<file path="src/rtl/regfile_pkg.sv">
// ============================================================================
// Module : regfile_pkg
// Brief  : Shared defaults and helpers for the register scoreboard.
// Rev    : 1.0
// ============================================================================
`default_nettype none

package regfile_pkg;

    localparam int DEFAULT_NREGS    = 32;
    localparam int DEFAULT_ZERO_REG = 1;

    // Count must reach NREGS itself, hence one bit beyond the address width.
    function automatic int cnt_width(input int nregs);
        return $clog2(nregs) + 1;
    endfunction

endpackage

`default_nettype wire

</file>
<file path="src/rtl/regfile_scoreboard_onehot_dec.sv">
// ============================================================================
// Module : onehot_dec
// Brief  : Enable-gated binary-to-one-hot decoder.
// Rev    : 1.0
// ============================================================================
`default_nettype none

module onehot_dec #(
    parameter int N  = 32,
    parameter int AW = $clog2(N)
) (
    input  logic          en,
    input  logic [AW-1:0] sel,
    output logic [N-1:0]  onehot
);

    genvar i;
    generate
        for (i = 0; i < N; i++) begin : g_bit
            assign onehot[i] = en && (sel == AW'(i));
        end
    endgenerate

endmodule

`default_nettype wire

</file>
<file path="src/rtl/regfile_scoreboard.sv">
// ============================================================================
// Module : regfile_scoreboard
// Brief  : Registered writeback one-hot decoder plus RAW/WAW busy scoreboard.
// Rev    : 1.0
// ============================================================================
`default_nettype none

module regfile_scoreboard
    import regfile_pkg::*;
#(
    parameter int NREGS    = DEFAULT_NREGS,
    parameter int AW       = $clog2(NREGS),
    parameter int ZERO_REG = DEFAULT_ZERO_REG
) (
    input  logic                        clk,
    input  logic                        reset,
    input  logic                        issue_valid,
    input  logic                        issue_we,
    input  logic [AW-1:0]               issue_rs,
    input  logic [AW-1:0]               issue_rt,
    input  logic [AW-1:0]               issue_rd,
    output logic                        issue_stall,
    output logic                        issue_fire,
    input  logic                        wb_en,
    input  logic [AW-1:0]               wb_addr,
    output logic [NREGS-1:0]            wen_onehot,
    output logic [NREGS-1:0]            busy,
    output logic [cnt_width(NREGS)-1:0] pend_cnt
);

    localparam int CW = cnt_width(NREGS);

    logic [NREGS-1:0] busy_q, busy_d;
    logic [NREGS-1:0] wen_q;
    logic [CW-1:0]    pend_q, pend_d;
    logic [NREGS-1:0] w_busy_eff;
    logic [NREGS-1:0] w_set_vec, w_clr_vec;
    logic             w_set_en, w_clr_en;

    // Hazard check sees an empty scoreboard while reset is held.
    assign w_busy_eff  = reset ? '0 : busy_q;
    assign issue_stall = issue_valid &&
                         (w_busy_eff[issue_rs] || w_busy_eff[issue_rt] ||
                          (issue_we && w_busy_eff[issue_rd]));
    assign issue_fire  = issue_valid && !issue_stall;

    assign w_set_en = issue_fire && issue_we &&
                      !((ZERO_REG != 0) && (issue_rd == '0));
    assign w_clr_en = wb_en && !((ZERO_REG != 0) && (wb_addr == '0));

    onehot_dec #(.N(NREGS), .AW(AW)) u_set_dec (
        .en     (w_set_en),
        .sel    (issue_rd),
        .onehot (w_set_vec)
    );

    onehot_dec #(.N(NREGS), .AW(AW)) u_clr_dec (
        .en     (w_clr_en),
        .sel    (wb_addr),
        .onehot (w_clr_vec)
    );

    // Set is applied after clear so a same-register collision stays busy.
    always_comb begin
        busy_d = (busy_q & ~w_clr_vec) | w_set_vec;
        pend_d = '0;
        for (int i = 0; i < NREGS; i++) begin
            pend_d = pend_d + CW'(busy_d[i]);
        end
    end

    always_ff @(posedge clk) begin
        if (reset) begin
            busy_q <= '0;
            wen_q  <= '0;
            pend_q <= '0;
        end else begin
            busy_q <= busy_d;
            wen_q  <= w_clr_vec;
            pend_q <= pend_d;
        end
    end

    assign busy       = busy_q;
    assign wen_onehot = wen_q;
    assign pend_cnt   = pend_q;

endmodule

`default_nettype wire

</file>
<file path="config.mk">
export PLATFORM = asap7
export DESIGN_NAME = regfile_scoreboard
export DESIGN_NICKNAME = d
export VERILOG_FILES = /design/src/rtl/regfile_pkg.sv /design/src/rtl/regfile_scoreboard_onehot_dec.sv /design/src/rtl/regfile_scoreboard.sv
export SDC_FILE = /design/constraint.sdc
export NUM_CORES = 1
export LEC_CHECK = 0
export BUFFER_PORTS_ARGS = -buffer_cell BUFx3_ASAP7_75t_R
export CAP_MARGIN = 30
export CORE_MARGIN = 1.2
export CORE_UTILIZATION = 50
export CORNER = TC
export CTS_BUF_LIST = BUFx16f_ASAP7_75t_R
export DETAILED_ROUTE_END_ITERATION = 8
export PLACE_DENSITY = 0.85
export SYNTH_ARGS = -nofsm -noshare
export SYNTH_HDL_FRONTEND = slang
export SYNTH_SLANG_ARGS = --single-unit
</file>
<file path="constraint.sdc">
# times in ps, capacitances in fF
create_clock -name clk -period 1510 [get_ports clk]
set_clock_uncertainty 15 [all_clocks]
set_input_delay 75.5 -clock clk [delete_from_list [all_inputs] [get_ports clk]]
set_output_delay 75.5 -clock clk [all_outputs]
set_load 10 [all_outputs]
</file>
== Yosys cells after proc, flatten, opt, wreduce, memory -nomap -nowiden ==
Index checks and enable logic that the tools add are counted.
Operators by class
  $add $sub $neg: 31
  equality and inequality tests: 62
  reduce and logical (&&, ||, !) cells: 77
  muxes and demuxes: 7
  bitwise gates (word level): 3
  $lt $le $gt $ge: 3
Operators by type and width (count)
  $eq A5 B5 Y1 const B: 32
  $add A6 B1 Y6: 26
  $eq A5 B4 Y1 const B: 16
  $logic_and A1 B1 Y1: 70
  $eq A5 B3 Y1 const B: 8
  $and A32 B32 Y32: 1
  $mux W32: 1
  $not A32 Y32: 1
  $or A32 B32 Y32: 1
  $eq A5 B2 Y1 const B: 4
  $lt A5 B6 Y1 const B: 3
  $bmux W1 S5: 3
  $eq A5 B1 Y1 const B: 2
  $logic_not A5 Y1: 2
  $add A5 B1 Y6: 1
  $add A4 B1 Y5: 1
  $add A3 B1 Y4: 1
  $add A2 B1 Y3: 1
  $logic_not A1 Y1: 3
  $mux W1: 3
  $add A1 B1 Y2: 1
  $logic_or A1 B1 Y1: 2
Storage, ports and cells
  output and inout bits: 72
  flip-flop bits (word level): 70

== Depth between registers and ports, before layout ==
Gate-level depths: netlist of the first run.
  word-level depth: 43
  depth in mapped cells: 30

== Cells and area by module ==
From an unflattened synthesis of the first run, not the netlist that was laid out.
Second synthesis, totals
  cells, all modules: 644
  area total of the unflattened synthesis: 71.048 um^2
Modules (own cells, without submodules)
  regfile_scoreboard: times used 1, cells an instance 538, seq. area each 20.412 um^2, area an instance 61.105 um^2
  onehot_dec: times used 2, cells an instance 53, seq. area each 0.000 um^2, area an instance 4.972 um^2

== Worst setup path before layout of the first run ==
OpenSTA, ideal clock, no wires.
  path kind: in2reg
  start: input port issue_rd[0]
  end: register pend_q[3], in the netlist pend_cnt[3]
  buffers on the path: 3
  library setup time: 17.2 ps
  data required time: 1477.8 ps
  arrival time: 969.9 ps
  cell stages on the path: 29
  setup slack: 507.9 ps
  cell sequence: BUFx6f BUFx12f AND2x4 AOI22x1 OA211x2 OA22x2 OA221x2 AND4x2 BUFx6f NAND2x1 OAI21x1 FAx1 INVx1 FAx1 INVx1 FAx1 INVx1 FAx1 INVx1 FAx1 INVx1 FAx1 NOR2x1 FAx1 FAx1 XNOR2x2 XNOR2x2 XNOR2x2 AND2x2
RTL lines
  from (decl): line regfile_scoreboard.sv:21  | input logic [AW-1:0] issue_rd,
  $bmux W1 S5: line regfile_scoreboard.sv:44  | (issue_we && w_busy_eff[issue_rd]));
  $mux W1 (not written as such): line regfile_scoreboard.sv:44
  $logic_and A1 B1 Y1: line regfile_scoreboard.sv:44
  $logic_or A1 B1 Y1: line regfile_scoreboard.sv:43  | (w_busy_eff[issue_rs] || w_busy_eff[issue_rt] ||
  $logic_and A1 B1 Y1: line regfile_scoreboard.sv:42  | assign issue_stall = issue_valid &&
  $logic_not A1 Y1: line regfile_scoreboard.sv:45  | assign issue_fire = issue_valid && !issue_stall;
  $logic_and A1 B1 Y1: line regfile_scoreboard.sv:45
  $logic_and A1 B1 Y1 (2 in a row): line regfile_scoreboard.sv:47  | assign w_set_en = issue_fire && issue_we &&
  $logic_and A1 B1 Y1 *: line regfile_scoreboard_onehot_dec.sv:20  | assign onehot[i] = en && (sel == AW'(i));
  $or A32 B32 Y32 *: line regfile_scoreboard.sv:65  | busy_d = (busy_q & ~w_clr_vec) | w_set_vec;
  via busy_d[7]: line regfile_scoreboard.sv:33  | logic [NREGS-1:0] busy_q, busy_d;
  $add A6 B1 Y6 * (25 in a row): line regfile_scoreboard.sv:68  | pend_d = pend_d + CW'(busy_d[i]);
  to (signal assigned): line regfile_scoreboard.sv:80  | pend_q <= pend_d;
  to (decl): line regfile_scoreboard.sv:35  | logic [CW-1:0] pend_q, pend_d;
Mark *: on every way through the listed nets, which the timed path passes. The rest lies on a longest branch. The select of a mux whose other input is x is not followed.
A chain may end at the register's enable or synchronous reset.

== Worst setup path after layout of the first run ==
  start: input port reset
  end: register pend_q[3], in the netlist pend_cnt[3]
RTL lines
  from (decl): line regfile_scoreboard.sv:16  | input logic reset,
  $mux W32 *: line regfile_scoreboard.sv:41  | assign w_busy_eff = reset ? '0 : busy_q;
  $bmux W1 S5, on equally long branches: line regfile_scoreboard.sv:43, regfile_scoreboard.sv:44
  $mux W1, on equally long branches: line regfile_scoreboard.sv:43, regfile_scoreboard.sv:44
  $logic_or A1 B1 Y1 / $logic_and A1 B1 Y1 (equally long branches): line regfile_scoreboard.sv:43, regfile_scoreboard.sv:44
  $logic_or A1 B1 Y1 *: line regfile_scoreboard.sv:43
  $logic_and A1 B1 Y1 *: line regfile_scoreboard.sv:42
  $logic_not A1 Y1 *: line regfile_scoreboard.sv:45
  $logic_and A1 B1 Y1 *: line regfile_scoreboard.sv:45
  $logic_and A1 B1 Y1 * (2 in a row): line regfile_scoreboard.sv:47
  $logic_and A1 B1 Y1 *: line regfile_scoreboard_onehot_dec.sv:20
  $or A32 B32 Y32 *: line regfile_scoreboard.sv:65
  via busy_d[7]: line regfile_scoreboard.sv:33
  $add A6 B1 Y6 * (25 in a row): line regfile_scoreboard.sv:68
Marks and branches as above.

==> out/metrics.yaml, run 1 <==
clocking:
  hold_buffers: 0
  numCtsBuffers: 9
  cts_buffer_depth: 2
  post-cts-setup-buffers: 0
  h-tree-depth: 3
  cts_resized: 0
  clk_latency_ps: 47
  clkSlewWorstSetupHoldPaths_ps: 11
  cts_tree: "built"
  clockRootBuffer: "BUFx16f"
  clock-sinks: 68
final_layout:
  drive_gt1_share_pct: 33.0
  syn_to_final_growth_pct: 16.5
  layout_commonest_cell: "INVx1"
  utilization_pct: 59.8
  n_antenna_cell: 0
  nets: 733
  mostFrequentLayoutCells: "124 x INVx1, 94 x BUFx3, 68 x AND2x2, 68 x DFFHQNx1, 51 x AO21x1"
  fin_area_um2: 81.8
global_routing:
  grt_usage_pct: 10.5
  grt_pass1_vias: 5269
  grt_most_used_layer: "M3"
  grt_pass1_wl_um: 2660
  m2_usage_pct: 22.1
  grt.m3_usage_pct: 22.4
  gr-usage-m4_pct: 3.46
  overflow: 0
  grt_max_degree: 50
die:
  die_w_um: 14.2
  coreArea_um2: 137
  die_area_um2: 203
  ios: 97
  start_util_pct: 51.3
  die_h_um: 14.2
  placementRows: 43
sta:
  min_period_ps: 1109
  rsz0062_at_grt: "false"
  hold_slack_ps: 42.4
  worst_slew_pin_slew_ps: 163
  period_share_pct: 73.4
  final_max_slew_viol_count: 0
  setup_violations: 0
  setup-tns-final_ps: 0
  fmax_mhz: 902
  finalHoldViolCount: 0
  slew_headroom_pct: 49.0
pwr:
  internal-power_mw: 0.110
  power_density_nw_per_um2: 1850
  combinationalPowerShare_pct: 13.8
  netSwitchingPower_mw: 0.0414
  clkPwrFrac_pct: 49.9
  p_leak_nw: 84.1
  sequentialPowerShare_pct: 36.3
  swShare_pct: 27.4
  max-vdd-ir-drop_mv: 0.942
  power.total_mw: 0.151
drt:
  viasPerCell: 7.27
  ant_nets: 0
  drcViolationCount: 0
  wirelength_um: 1740
  wire_per_inst_um: 2.24
  drt-pass1-iter-count: 4
  via_count: 5642
  drtIter0Drc: 132
critical_path:
  rr_worst_depth: 26
  cp.arrival_ps: 1126
  r2r_start: "busy[5]$_SDFF_PP0_"
  cp-end-kind: "flop"
  rr_endpoint: "pend_cnt[3]$_SDFF_PP0_"
  endpoint: "pend_cnt[3]$_SDFF_PP0_"
  start_kind: "input port"
  startpoint: "reset"
  ff2ff_setup_slack_ps: 465
  critical_path_class: "input port to flop"
  crit_path_max_fanout: 49
  crit_required_ps: 1527
synthesis:
  yosys.area.top_type: "DFFHQNx1"
  synth_cell_types: 43
  yosysTopAreaCellShare_pct: 28.3
  synthTopCellsByArea: "DFFHQNx1 28%, AND2x2 8.5%, INVx1 7.7%"
  syn_area_um2: 70.2
  synth-main-ff-cell: "DFFHQNx1"
  synthCells: 614
  ys_seq_area_share_pct: 28.3
  syn_avg_cell_area_um2: 0.114
  yosysWarnings: 1
  synth-async-reset-ratio_pct: 0
  synth-seq-cells: 68
worst_hold_path:
  hold_class: "input port to flop"
place:
  io_buffers: 94
  hpwl_um: 1370
  placed_area_um2: 77.5
  place.gp.congestion: 0.672
outcome:
  status: "finished, final reports clean"
flow_run:
  max-cap-violations: 0
[cell usage after synthesis (all sizes together), types with 4 or more instances]
cell / count
AOI22: 6
DFFHQN: 68
AO21: 51
NAND2: 39
AO221: 10
OA211: 22
BUF: 35
AND3: 37
FA: 23
AOI21: 4
AND4: 11
NOR2: 37
OR3: 11
AO32: 4
OAI21: 21
INV: 125
XNOR2: 6
AND2: 69
OA21: 5
OAI22: 7
[area by class of cell]
cell class | count | area, um2
sequential | 68 | 19.8
inverter | 125 | 5.48
fill | 663 | 54.9
multi-input combinational | 385 | 41.4
clock inverter | 6 | 1.04
tap | 86 | 2.51
clock buffer | 10 | 3.21
timing repair buffer | 94 | 8.22
tie | 2 | 0.0875
[worst min-delay path by stage]
stage | startpoint | endpoint | slack, ps | cells after the start
after CTS | reset | busy[3]$_SDFF_PP0_ | 41 | 2
after floorplan | busy[4]$_SDFF_PP0_ | busy[4]$_SDFF_PP0_ | 64 | 2
after detailed placement | busy[4]$_SDFF_PP0_ | busy[4]$_SDFF_PP0_ | 74 | 2
after global routing | wb_addr[0] | wen_onehot[7]$_SDFF_PP0_ | 42 | 2
after global placement | busy[1]$_SDFF_PP0_ | busy[1]$_SDFF_PP0_ | 72 | 2
final | wb_addr[0] | wen_onehot[23]$_SDFF_PP0_ | 42 | 2
[worst max-delay path, cell delays in order]
cell and delay, ps:
BUFx3 30, INVx2 68, AND2x2 50, OA211x2 37, OR4x1 40, AOI211x1 24, AND4x2 58, NAND2x1 41
OAI21x1 36, FAx1 72, INVx1 18, FAx1 76, INVx1 21, FAx1 44, INVx1 19, FAx1 42
INVx1 19, FAx1 41, INVx1 19, FAx1 62, NOR2x1 28, FAx1 44, FAx1 33, XNOR2x2 38
XNOR2x2 35, XNOR2x2 29, AND2x2 19
[registers in the layout, indices dropped and copies added, names as in the netlist]
signal / flops
busy: 31
pend_cnt: 6
wen_onehot: 31
[kinds of logic (layout without fill, tap and decap cells)]
logic type,after synthesis,after routing,synth area share (%)
adder cells (fa/ha/maj),26,26,7.25
XOR/XNOR,9,9,2.08
AND/OR/NAND/NOR,213,213,27.3
AO/OA/AOI/OAI,137,137,22.3
flip-flops,68,68,28.3
other,1,2,0.0623
buffers and inverters,160,235,12.7
[layer usage]
metal  part of all wire (%)  routed length [um]
M6                        0                   0
M7                        0                   0
M2                       31                 546
M3                       51                 880
M4                       14                 239
M5                      4.1                  72
[power by group through the flow]
stage / clock network [mW] / logic, mW / registers [mW]
after floorplan: 0 / 0.0176 / 0.0560
after global placement: 0 / 0.0203 / 0.0561
after detailed placement: 0 / 0.0206 / 0.0561
after CTS: 0.0755 / 0.0207 / 0.0548
after global routing: 0.0774 / 0.0215 / 0.0547
final: 0.0754 / 0.0208 / 0.0548
[metrics by stage]
step	cells	setup WS, ps
global placement	760	387
detailed placement	760	364
finish	776	401
floorplan	615	508
CTS	776	408
global route	776	359
Power figures use the tool's default switching activity.
==> run 2: changes to the inputs <==
--- a/config.mk
+++ b/config.mk
@@ -5,6 +5,7 @@
 export SDC_FILE = /design/constraint.sdc
 export NUM_CORES = 1
 export LEC_CHECK = 0
+export ABC_AREA = 1
 export BUFFER_PORTS_ARGS = -buffer_cell BUFx3_ASAP7_75t_R
 export CAP_MARGIN = 30
 export CORE_MARGIN = 1.2
@@ -12,7 +13,7 @@
 export CORNER = TC
 export CTS_BUF_LIST = BUFx16f_ASAP7_75t_R
 export DETAILED_ROUTE_END_ITERATION = 8
-export PLACE_DENSITY = 0.85
+export PLACE_DENSITY = 0.84
 export SYNTH_ARGS = -nofsm -noshare
 export SYNTH_HDL_FRONTEND = slang
 export SYNTH_SLANG_ARGS = --single-unit
==> constraint.sdc (replaced) <==
# times in ps, capacitances in fF
create_clock -name clk -period 1160 [get_ports clk]
set_clock_uncertainty 15 [all_clocks]
set_input_delay 58 -clock clk [delete_from_list [all_inputs] [get_ports clk]]
set_output_delay 58 -clock clk [all_outputs]
set_load 10 [all_outputs]
==> out/metrics.yaml, run 2 <==
outcome:
  status: "finished, final reports clean"  # unchanged
drt:
  drcViolationCount: 0  # unchanged
  m4_length_um: 227  # was 239 um
  drt-pass1-iter-count: 4  # unchanged
  m3_length_um: 873  # was 880 um
  wirelength_um: 1850  # was 1740 um
  wire_per_inst_um: 2.26  # was 2.24 um
  via_count: 6048  # was 5642
  ant_nets: 0  # unchanged
  wl_m2_um: 621  # was 546 um
  viasPerCell: 7.42  # was 7.27
  maxUsedRoutingLayer: "M5"  # unchanged
  drtIter0Drc: 184  # was 132
die:
  coreArea_um2: 156  # was 137 um2
  die_w_um: 15.0  # was 14.2 um
  die_h_um: 15.0  # was 14.2 um
  die_area_um2: 225  # was 203 um2
  start_util_pct: 51.1  # was 51.3%
  ios: 97  # unchanged
  placementRows: 46  # was 43
final_layout:
  n_antenna_cell: 0  # unchanged
  fillCellCount: 793  # was 663
  drive_gt1_share_pct: 24.1  # was 33.0%
  utilization_pct: 55.8  # was 59.8%
  layout_commonest_cell: "INVx1"  # unchanged
  mostFrequentLayoutCells: "131 x INVx1, 103 x OAI21x1, 94 x BUFx3"  # was 124 x INVx1, 94 x BUFx3, 68 x AND2x2, 68 x DFFHQNx1, 51 x AO21x1
  nets: 767  # was 733
  syn_to_final_growth_pct: 9.34  # was 16.5%
sta:
  hold_slack_ps: 38.3  # was 42.4 ps
  fmax_mhz: 965
  setup-tns-final_ps: 0  # unchanged
  worst_slew_pin_slew_ps: 123  # was 163 ps
  final_max_slew_viol_count: 0  # unchanged
  setup_violations: 0  # unchanged
  finalHoldViolCount: 0  # unchanged
  min_period_ps: 1036
  slew_headroom_pct: 61.6  # was 49.0%
  rsz0062_at_grt: "false"  # unchanged
  period_share_pct: 89.3
  layout_setup_ws_ps: 124  # was 401 ps
clocking:
  post-cts-setup-buffers: 0  # unchanged
  clock-sinks: 68  # unchanged
  clk_latency_ps: 49  # was 47 ps
  cts_buffer_depth: 2  # unchanged
  clockRootBuffer: "BUFx16f"  # unchanged
  h-tree-depth: 3  # unchanged
  cts_tree: "built"  # unchanged
  cts_resized: 0  # unchanged
  numCtsBuffers: 9  # unchanged
  hold_buffers: 0  # unchanged
  clkSlewWorstSetupHoldPaths_ps: 11  # about the same
critical_path:
  rr_worst_depth: 28  # was 26
  cp.arrival_ps: 1049  # was 1126 ps
  start_kind: "input port"  # unchanged
  crit_path_max_fanout: 52  # was 49
  r2r_start: "busy[20]$_SDFF_PP0_"  # was busy[5]$_SDFF_PP0_
  critical_path_class: "input port to flop"  # unchanged
  cp-end-kind: "flop"  # unchanged
  crit_top_cell: "FAx1"  # unchanged
  rr_endpoint: "pend_cnt[3]$_SDFF_PP0_"  # unchanged
  ff2ff_setup_slack_ps: 178  # was 465 ps
  cp_slowest_stage_delay_ps: 80  # was 76 ps
  cp_slowest_cell: "FAx1"  # unchanged
  crit_required_ps: 1173  # was 1527 ps
synthesis:
  synthTopCellsByArea: "DFFHQNx1 25%, OAI21x1 15%, AOI21x1 8.4%"  # was DFFHQNx1 28%, AND2x2 8.5%, INVx1 7.7%
  yosysWarnings: 1  # unchanged
  synthCells: 684  # was 614
  synth-seq-cells: 68  # unchanged
  ys_seq_area_share_pct: 25.0  # was 28.3%
  yosysMostFrequentCell: "INVx1"  # unchanged
  synth_cell_types: 35  # was 43
  synth-async-reset-ratio_pct: 0  # unchanged
  ys_top_cells_by_count: "131 x INVx1, 103 x OAI21x1, 68 x DFFHQNx1"  # was 124 x INVx1, 68 x AND2x2, 68 x DFFHQNx1
  syn_area_um2: 79.4  # was 70.2 um2
  synth-main-ff-cell: "DFFHQNx1"  # unchanged
  syn_avg_cell_area_um2: 0.116  # was 0.114 um2
  yosys.area.top_type: "DFFHQNx1"  # unchanged
  yosysTopAreaCellShare_pct: 25.0  # was 28.3%
pwr:
  p_leak_nw: 81.0  # was 84.1 nW
  max-vdd-ir-drop_mv: 0.967  # was 0.942 mV
  power.total_mw: 0.201  # was 0.151 mW
  power_density_nw_per_um2: 2320  # was 1850 nW/um2
global_routing:
  overflow: 0  # unchanged
  grt_pass1_wl_um: 2890  # was 2660 um
  grt_max_degree: 53  # was 50
  grt_usage_pct: 10.1  # was 10.5%
  grt_pass1_vias: 5576  # was 5269
place:
  place.gp.congestion: 0.592  # was 0.672
  io_buffers: 94  # unchanged
  hpwl_um: 1480  # was 1370 um
  place_ws_ps: 95.7  # was 364 ps
worst_hold_path:
  hold_class: "input port to flop"  # unchanged
  min-delay-start: "wb_addr[0]"  # unchanged
  holdPathStages: 3  # was 2
  holdPathEnd: "wen_onehot[14]$_SDFF_PP0_"  # was wen_onehot[23]$_SDFF_PP0_
flow_run:
  max-cap-violations: 0  # unchanged
run 2: cell types whose count changed in the layout (fill, tap and decap cells not counted), sizes merged, moves of 10 or more:
cell	delta
OR5	+17
NAND2	-14
AO21	-24
AND2	-30
AND3	-26
AOI21	+53
AO221	-10
OA211	-22
NOR2	+17
OAI21	+82
OR3	-11
AO32	+24
AND4	-10
INV	+15
run 2: how the worst max path moves through the flow:
stage | to | startpoint | slack [ps] | cells past startpoint
finish | pend_cnt[3]$_SDFF_PP0_ | reset | 124 | 29
global route | pend_cnt[3]$_SDFF_PP0_ | reset | 78 | 29
CTS | pend_cnt[3]$_SDFF_PP0_ | reset | 136 | 29
detailed placement | pend_cnt[3]$_SDFF_PP0_ | reset | 96 | 29
global placement | pend_cnt[3]$_SDFF_PP0_ | reset | 110 | 29
floorplan | pend_cnt[3]$_SDFF_PP0_ | busy[16]$_SDFF_PP0_ | 173 | 29
run 2: kinds of logic (layout without fill, tap and decap cells):
group           after synthesis  count (layout)  share of synthesized area, %
flops                        68              68                          25.0
compound gates              219             219                          31.2
buf+inv                     213             251                          17.8
other cells                   1               2                        0.0551
xor+xnor                      4               4                         0.807
fa+ha+maj                    24              24                          6.07
simple gates                155             155                          19.1
run 2: routing by layer:
layer  up-vias  global-route usage, %
M6           0                      0
M1        2215                      -
M7           -                      0
M5           0                   4.90
M3         540                   19.4
M4         115                   2.93
M2        3178                   22.3
run 2: cell type report:
cell class	count	area (um2)	area share [%]
clock buffers	11	3.53	4.06
inverters	140	6.50	7.49
repair buffers	96	8.47	9.75
clock inverters	4	0.321	0.369
tie cells	2	0.0875	0.101
flip-flops and latches	68	19.8	22.8
multi-input cells	402	45.4	52.3
well taps	92	2.68	3.09
run 2: worst max-delay path, delay by kind of cell:
kind            cells  cell delay [ps]
compound gates      7              157
fa+ha+maj           8              421
buf+inv             8              232
simple gates        6              162
run 2: where the power goes:
group          internal [mW]  switching [mW]  leakage [nW]
sequential            0.0707        0.000150          14.9
clock                 0.0663          0.0331          5.99
combinational        0.00909          0.0219          60.2
run 2: stage by stage:
stage | instance area, um2 | cells
after floorplan | 79.5 | 685
after global placement | 83.0 | 800
after detailed placement | 83.0 | 800
after CTS | 86.9 | 815
after global routing | 86.9 | 815
final | 86.9 | 815
==> run 3: changes to the inputs <==
--- a/config.mk
+++ b/config.mk
@@ -5,7 +5,6 @@
 export SDC_FILE = /design/constraint.sdc
 export NUM_CORES = 1
 export LEC_CHECK = 0
-export ABC_AREA = 1
 export BUFFER_PORTS_ARGS = -buffer_cell BUFx3_ASAP7_75t_R
 export CAP_MARGIN = 30
 export CORE_MARGIN = 1.2
@@ -13,7 +12,7 @@
 export CORNER = TC
 export CTS_BUF_LIST = BUFx16f_ASAP7_75t_R
 export DETAILED_ROUTE_END_ITERATION = 8
-export PLACE_DENSITY = 0.84
+export PLACE_DENSITY = 0.85
 export SYNTH_ARGS = -nofsm -noshare
 export SYNTH_HDL_FRONTEND = slang
 export SYNTH_SLANG_ARGS = --single-unit
==> out/metrics.yaml, run 3 (synthesis results as in run 1) <==
final_layout:
  syn_to_final_growth_pct: 16.2  # was 9.34%
  layout_commonest_cell: "INVx1"  # unchanged
  drive_gt1_share_pct: 33.1  # was 24.1%
  nets: 734  # was 767
  n_antenna_cell: 0  # unchanged
  mostFrequentLayoutCells: "124 x INVx1, 95 x BUFx3, 68 x AND2x2, 68 x DFFHQNx1, 51 x AO21x1"  # was 131 x INVx1, 103 x OAI21x1, 94 x BUFx3
clocking:
  cts_resized: 0  # unchanged
  clockRootBuffer: "BUFx16f"  # unchanged
  post-cts-setup-buffers: 0  # unchanged
  numCtsBuffers: 9  # unchanged
  clk_latency_ps: 47  # was 49 ps
  cts_tree: "built"  # unchanged
  cts_buffer_depth: 2  # unchanged
  h-tree-depth: 3  # unchanged
  hold_buffers: 0  # unchanged
  clock-sinks: 68  # unchanged
  clkSlewWorstSetupHoldPaths_ps: 11  # about the same
worst_hold_path:
  min-delay-start: "wb_addr[0]"  # unchanged
  holdPathEnd: "wen_onehot[31]$_SDFF_PP0_"  # was wen_onehot[14]$_SDFF_PP0_
  hold_class: "input port to flop"  # unchanged
  holdPathStages: 2  # was 3
die:
  die_h_um: 14.2  # was 15.0 um
  die_area_um2: 203  # was 225 um2
  start_util_pct: 51.3  # was 51.1%
  placementRows: 43  # was 46
  coreArea_um2: 137  # was 156 um2
  die_w_um: 14.2  # was 15.0 um
  ios: 97  # unchanged
critical_path:
  rr_endpoint: "pend_cnt[3]$_SDFF_PP0_"  # unchanged
  rr_worst_depth: 26  # was 28
  r2r_start: "busy[5]$_SDFF_PP0_"  # was busy[20]$_SDFF_PP0_
  crit_path_max_fanout: 29  # was 52
  cp-end-kind: "flop"  # unchanged
  start_kind: "input port"  # unchanged
  crit_required_ps: 1177  # was 1173 ps
  cp.arrival_ps: 1087  # was 1049 ps
  critical_path_class: "input port to flop"  # unchanged
  ff2ff_setup_slack_ps: 112  # was 178 ps
sta:
  final_max_slew_viol_count: 0  # unchanged
  setup-tns-final_ps: 0  # unchanged
  period_share_pct: 92.3  # was 89.3%
  fmax_mhz: 934  # was 965 MHz
  worst_slew_pin_slew_ps: 109  # was 123 ps
  setup_violations: 0  # unchanged
  finalHoldViolCount: 0  # unchanged
  slew_headroom_pct: 65.8  # was 61.6%
  rsz0062_at_grt: "false"  # unchanged
  min_period_ps: 1070  # was 1036 ps
pwr:
  max-vdd-ir-drop_mv: 1.07  # was 0.967 mV
  p_leak_nw: 84.4  # was 81.0 nW
  power_density_nw_per_um2: 2420  # was 2320 nW/um2
  power.total_mw: 0.197  # was 0.201 mW
drt:
  viasPerCell: 7.14  # was 7.42
  drt-pass1-iter-count: 4  # unchanged
  wire_per_inst_um: 2.19  # was 2.26 um
  wirelength_um: 1700  # was 1850 um
  m3_length_um: 862  # was 873 um
  m4_length_um: 217  # was 227 um
  drtIter0Drc: 141  # was 184
  via_count: 5551  # was 6048
  ant_nets: 0  # unchanged
  maxUsedRoutingLayer: "M5"  # unchanged
  drcViolationCount: 0  # unchanged
  wl_m2_um: 552  # was 621 um
outcome:
  status: "finished, final reports clean"  # unchanged
global_routing:
  overflow: 0  # unchanged
  grt_pass1_vias: 5334  # was 5576
  grt_max_degree: 32  # was 53
  grt_usage_pct: 10.5  # was 10.1%
  grt_pass1_wl_um: 2670  # was 2890 um
place:
  place.gp.congestion: 0.655  # was 0.592
  hpwl_um: 1350  # was 1480 um
  io_buffers: 94  # unchanged
flow_run:
  max-cap-violations: 0  # unchanged
[run 3: cell count changes in the layout (fill, tap and decap cells not counted), moves of 16 or more]
cell | before | now
AND2x2 | 38 | 68
AND3x1 | 10 | 37
AO21x1 | 27 | 51
AO32x1 | 28 | 4
AOI21x1 | 57 | 4
NAND2x1 | 23 | 39
OA211x2 | 0 | 22
OAI21x1 | 103 | 21
OR5x1 | 18 | 1
[run 3: where the power goes]
part | switching [mW] | leakage [nW] | internal [mW]
registers | 0.000305 | 14.9 | 0.0711
clock network | 0.0326 | 6.01 | 0.0663
logic | 0.0176 | 63.5 | 0.00940
[run 3: area by class of cell]
class                           count  area (um2)
Fill cell                         664        55.2
Multi-Input combinational cell    385        41.4
Sequential cell                    68        19.8
Timing Repair Buffer               95        8.31
Inverter                          125        5.48
Clock buffer                       11        3.53
Tap cell                           86        2.51
Clock inverter                      5       0.365
Tie cell                            2      0.0875
[run 3: critical path, cell delays in order]
cell	delay (ps)
BUFx3	30
INVx2	49
AND2x2	41
OA211x2	37
OR4x1	39
AOI211x1	23
AND4x2	58
NAND2x1	40
OAI21x1	34
FAx1	75
INVx1	20
FAx1	77
INVx1	22
FAx1	42
INVx1	19
FAx1	43
INVx1	20
FAx1	43
INVx1	19
FAx1	63
NOR2x1	29
FAx1	44
FAx1	33
XNOR2x2	38
XNOR2x2	35
XNOR2x2	28
AND2x2	19
[run 3: worst max path at each step]
stage	startpoint	to	slack, ps	cells past startpoint
detailed placement	reset	pend_cnt[3]$_SDFF_PP0_	56	27
floorplan	busy[4]$_SDFF_PP0_	pend_cnt[3]$_SDFF_PP0_	159	27
global placement	reset	pend_cnt[3]$_SDFF_PP0_	84	27
global route	reset	pend_cnt[3]$_SDFF_PP0_	38	27
finish	reset	pend_cnt[3]$_SDFF_PP0_	90	27
CTS	reset	pend_cnt[3]$_SDFF_PP0_	94	27
[run 3: metal layers]
| metal | vias up | GRT usage, % |
|---|---|---|
| M1 | 2072 | - |
| M5 | 0 | 3.33 |
| M2 | 2896 | 21.8 |
| M3 | 494 | 22.3 |
| M7 | - | 0 |
| M6 | 0 | 0 |
| M4 | 89 | 3.34 |
[run 3: metrics by stage]
step | util [%] | hold slack (ps) | area, um2 | setup WS [ps] | instances
final | 59.6 | 25.6 | 81.5 | 89.8 | 777
after global placement | 56.8 | 71.5 | 77.6 | 84.2 | 761
after CTS | 59.6 | 24.3 | 81.5 | 94.1 | 777
after detailed placement | 56.8 | 73.3 | 77.6 | 55.8 | 761
after floorplan | - | 61.3 | 70.2 | 159 | 615
after global routing | 59.6 | 25.3 | 81.5 | 37.6 | 777
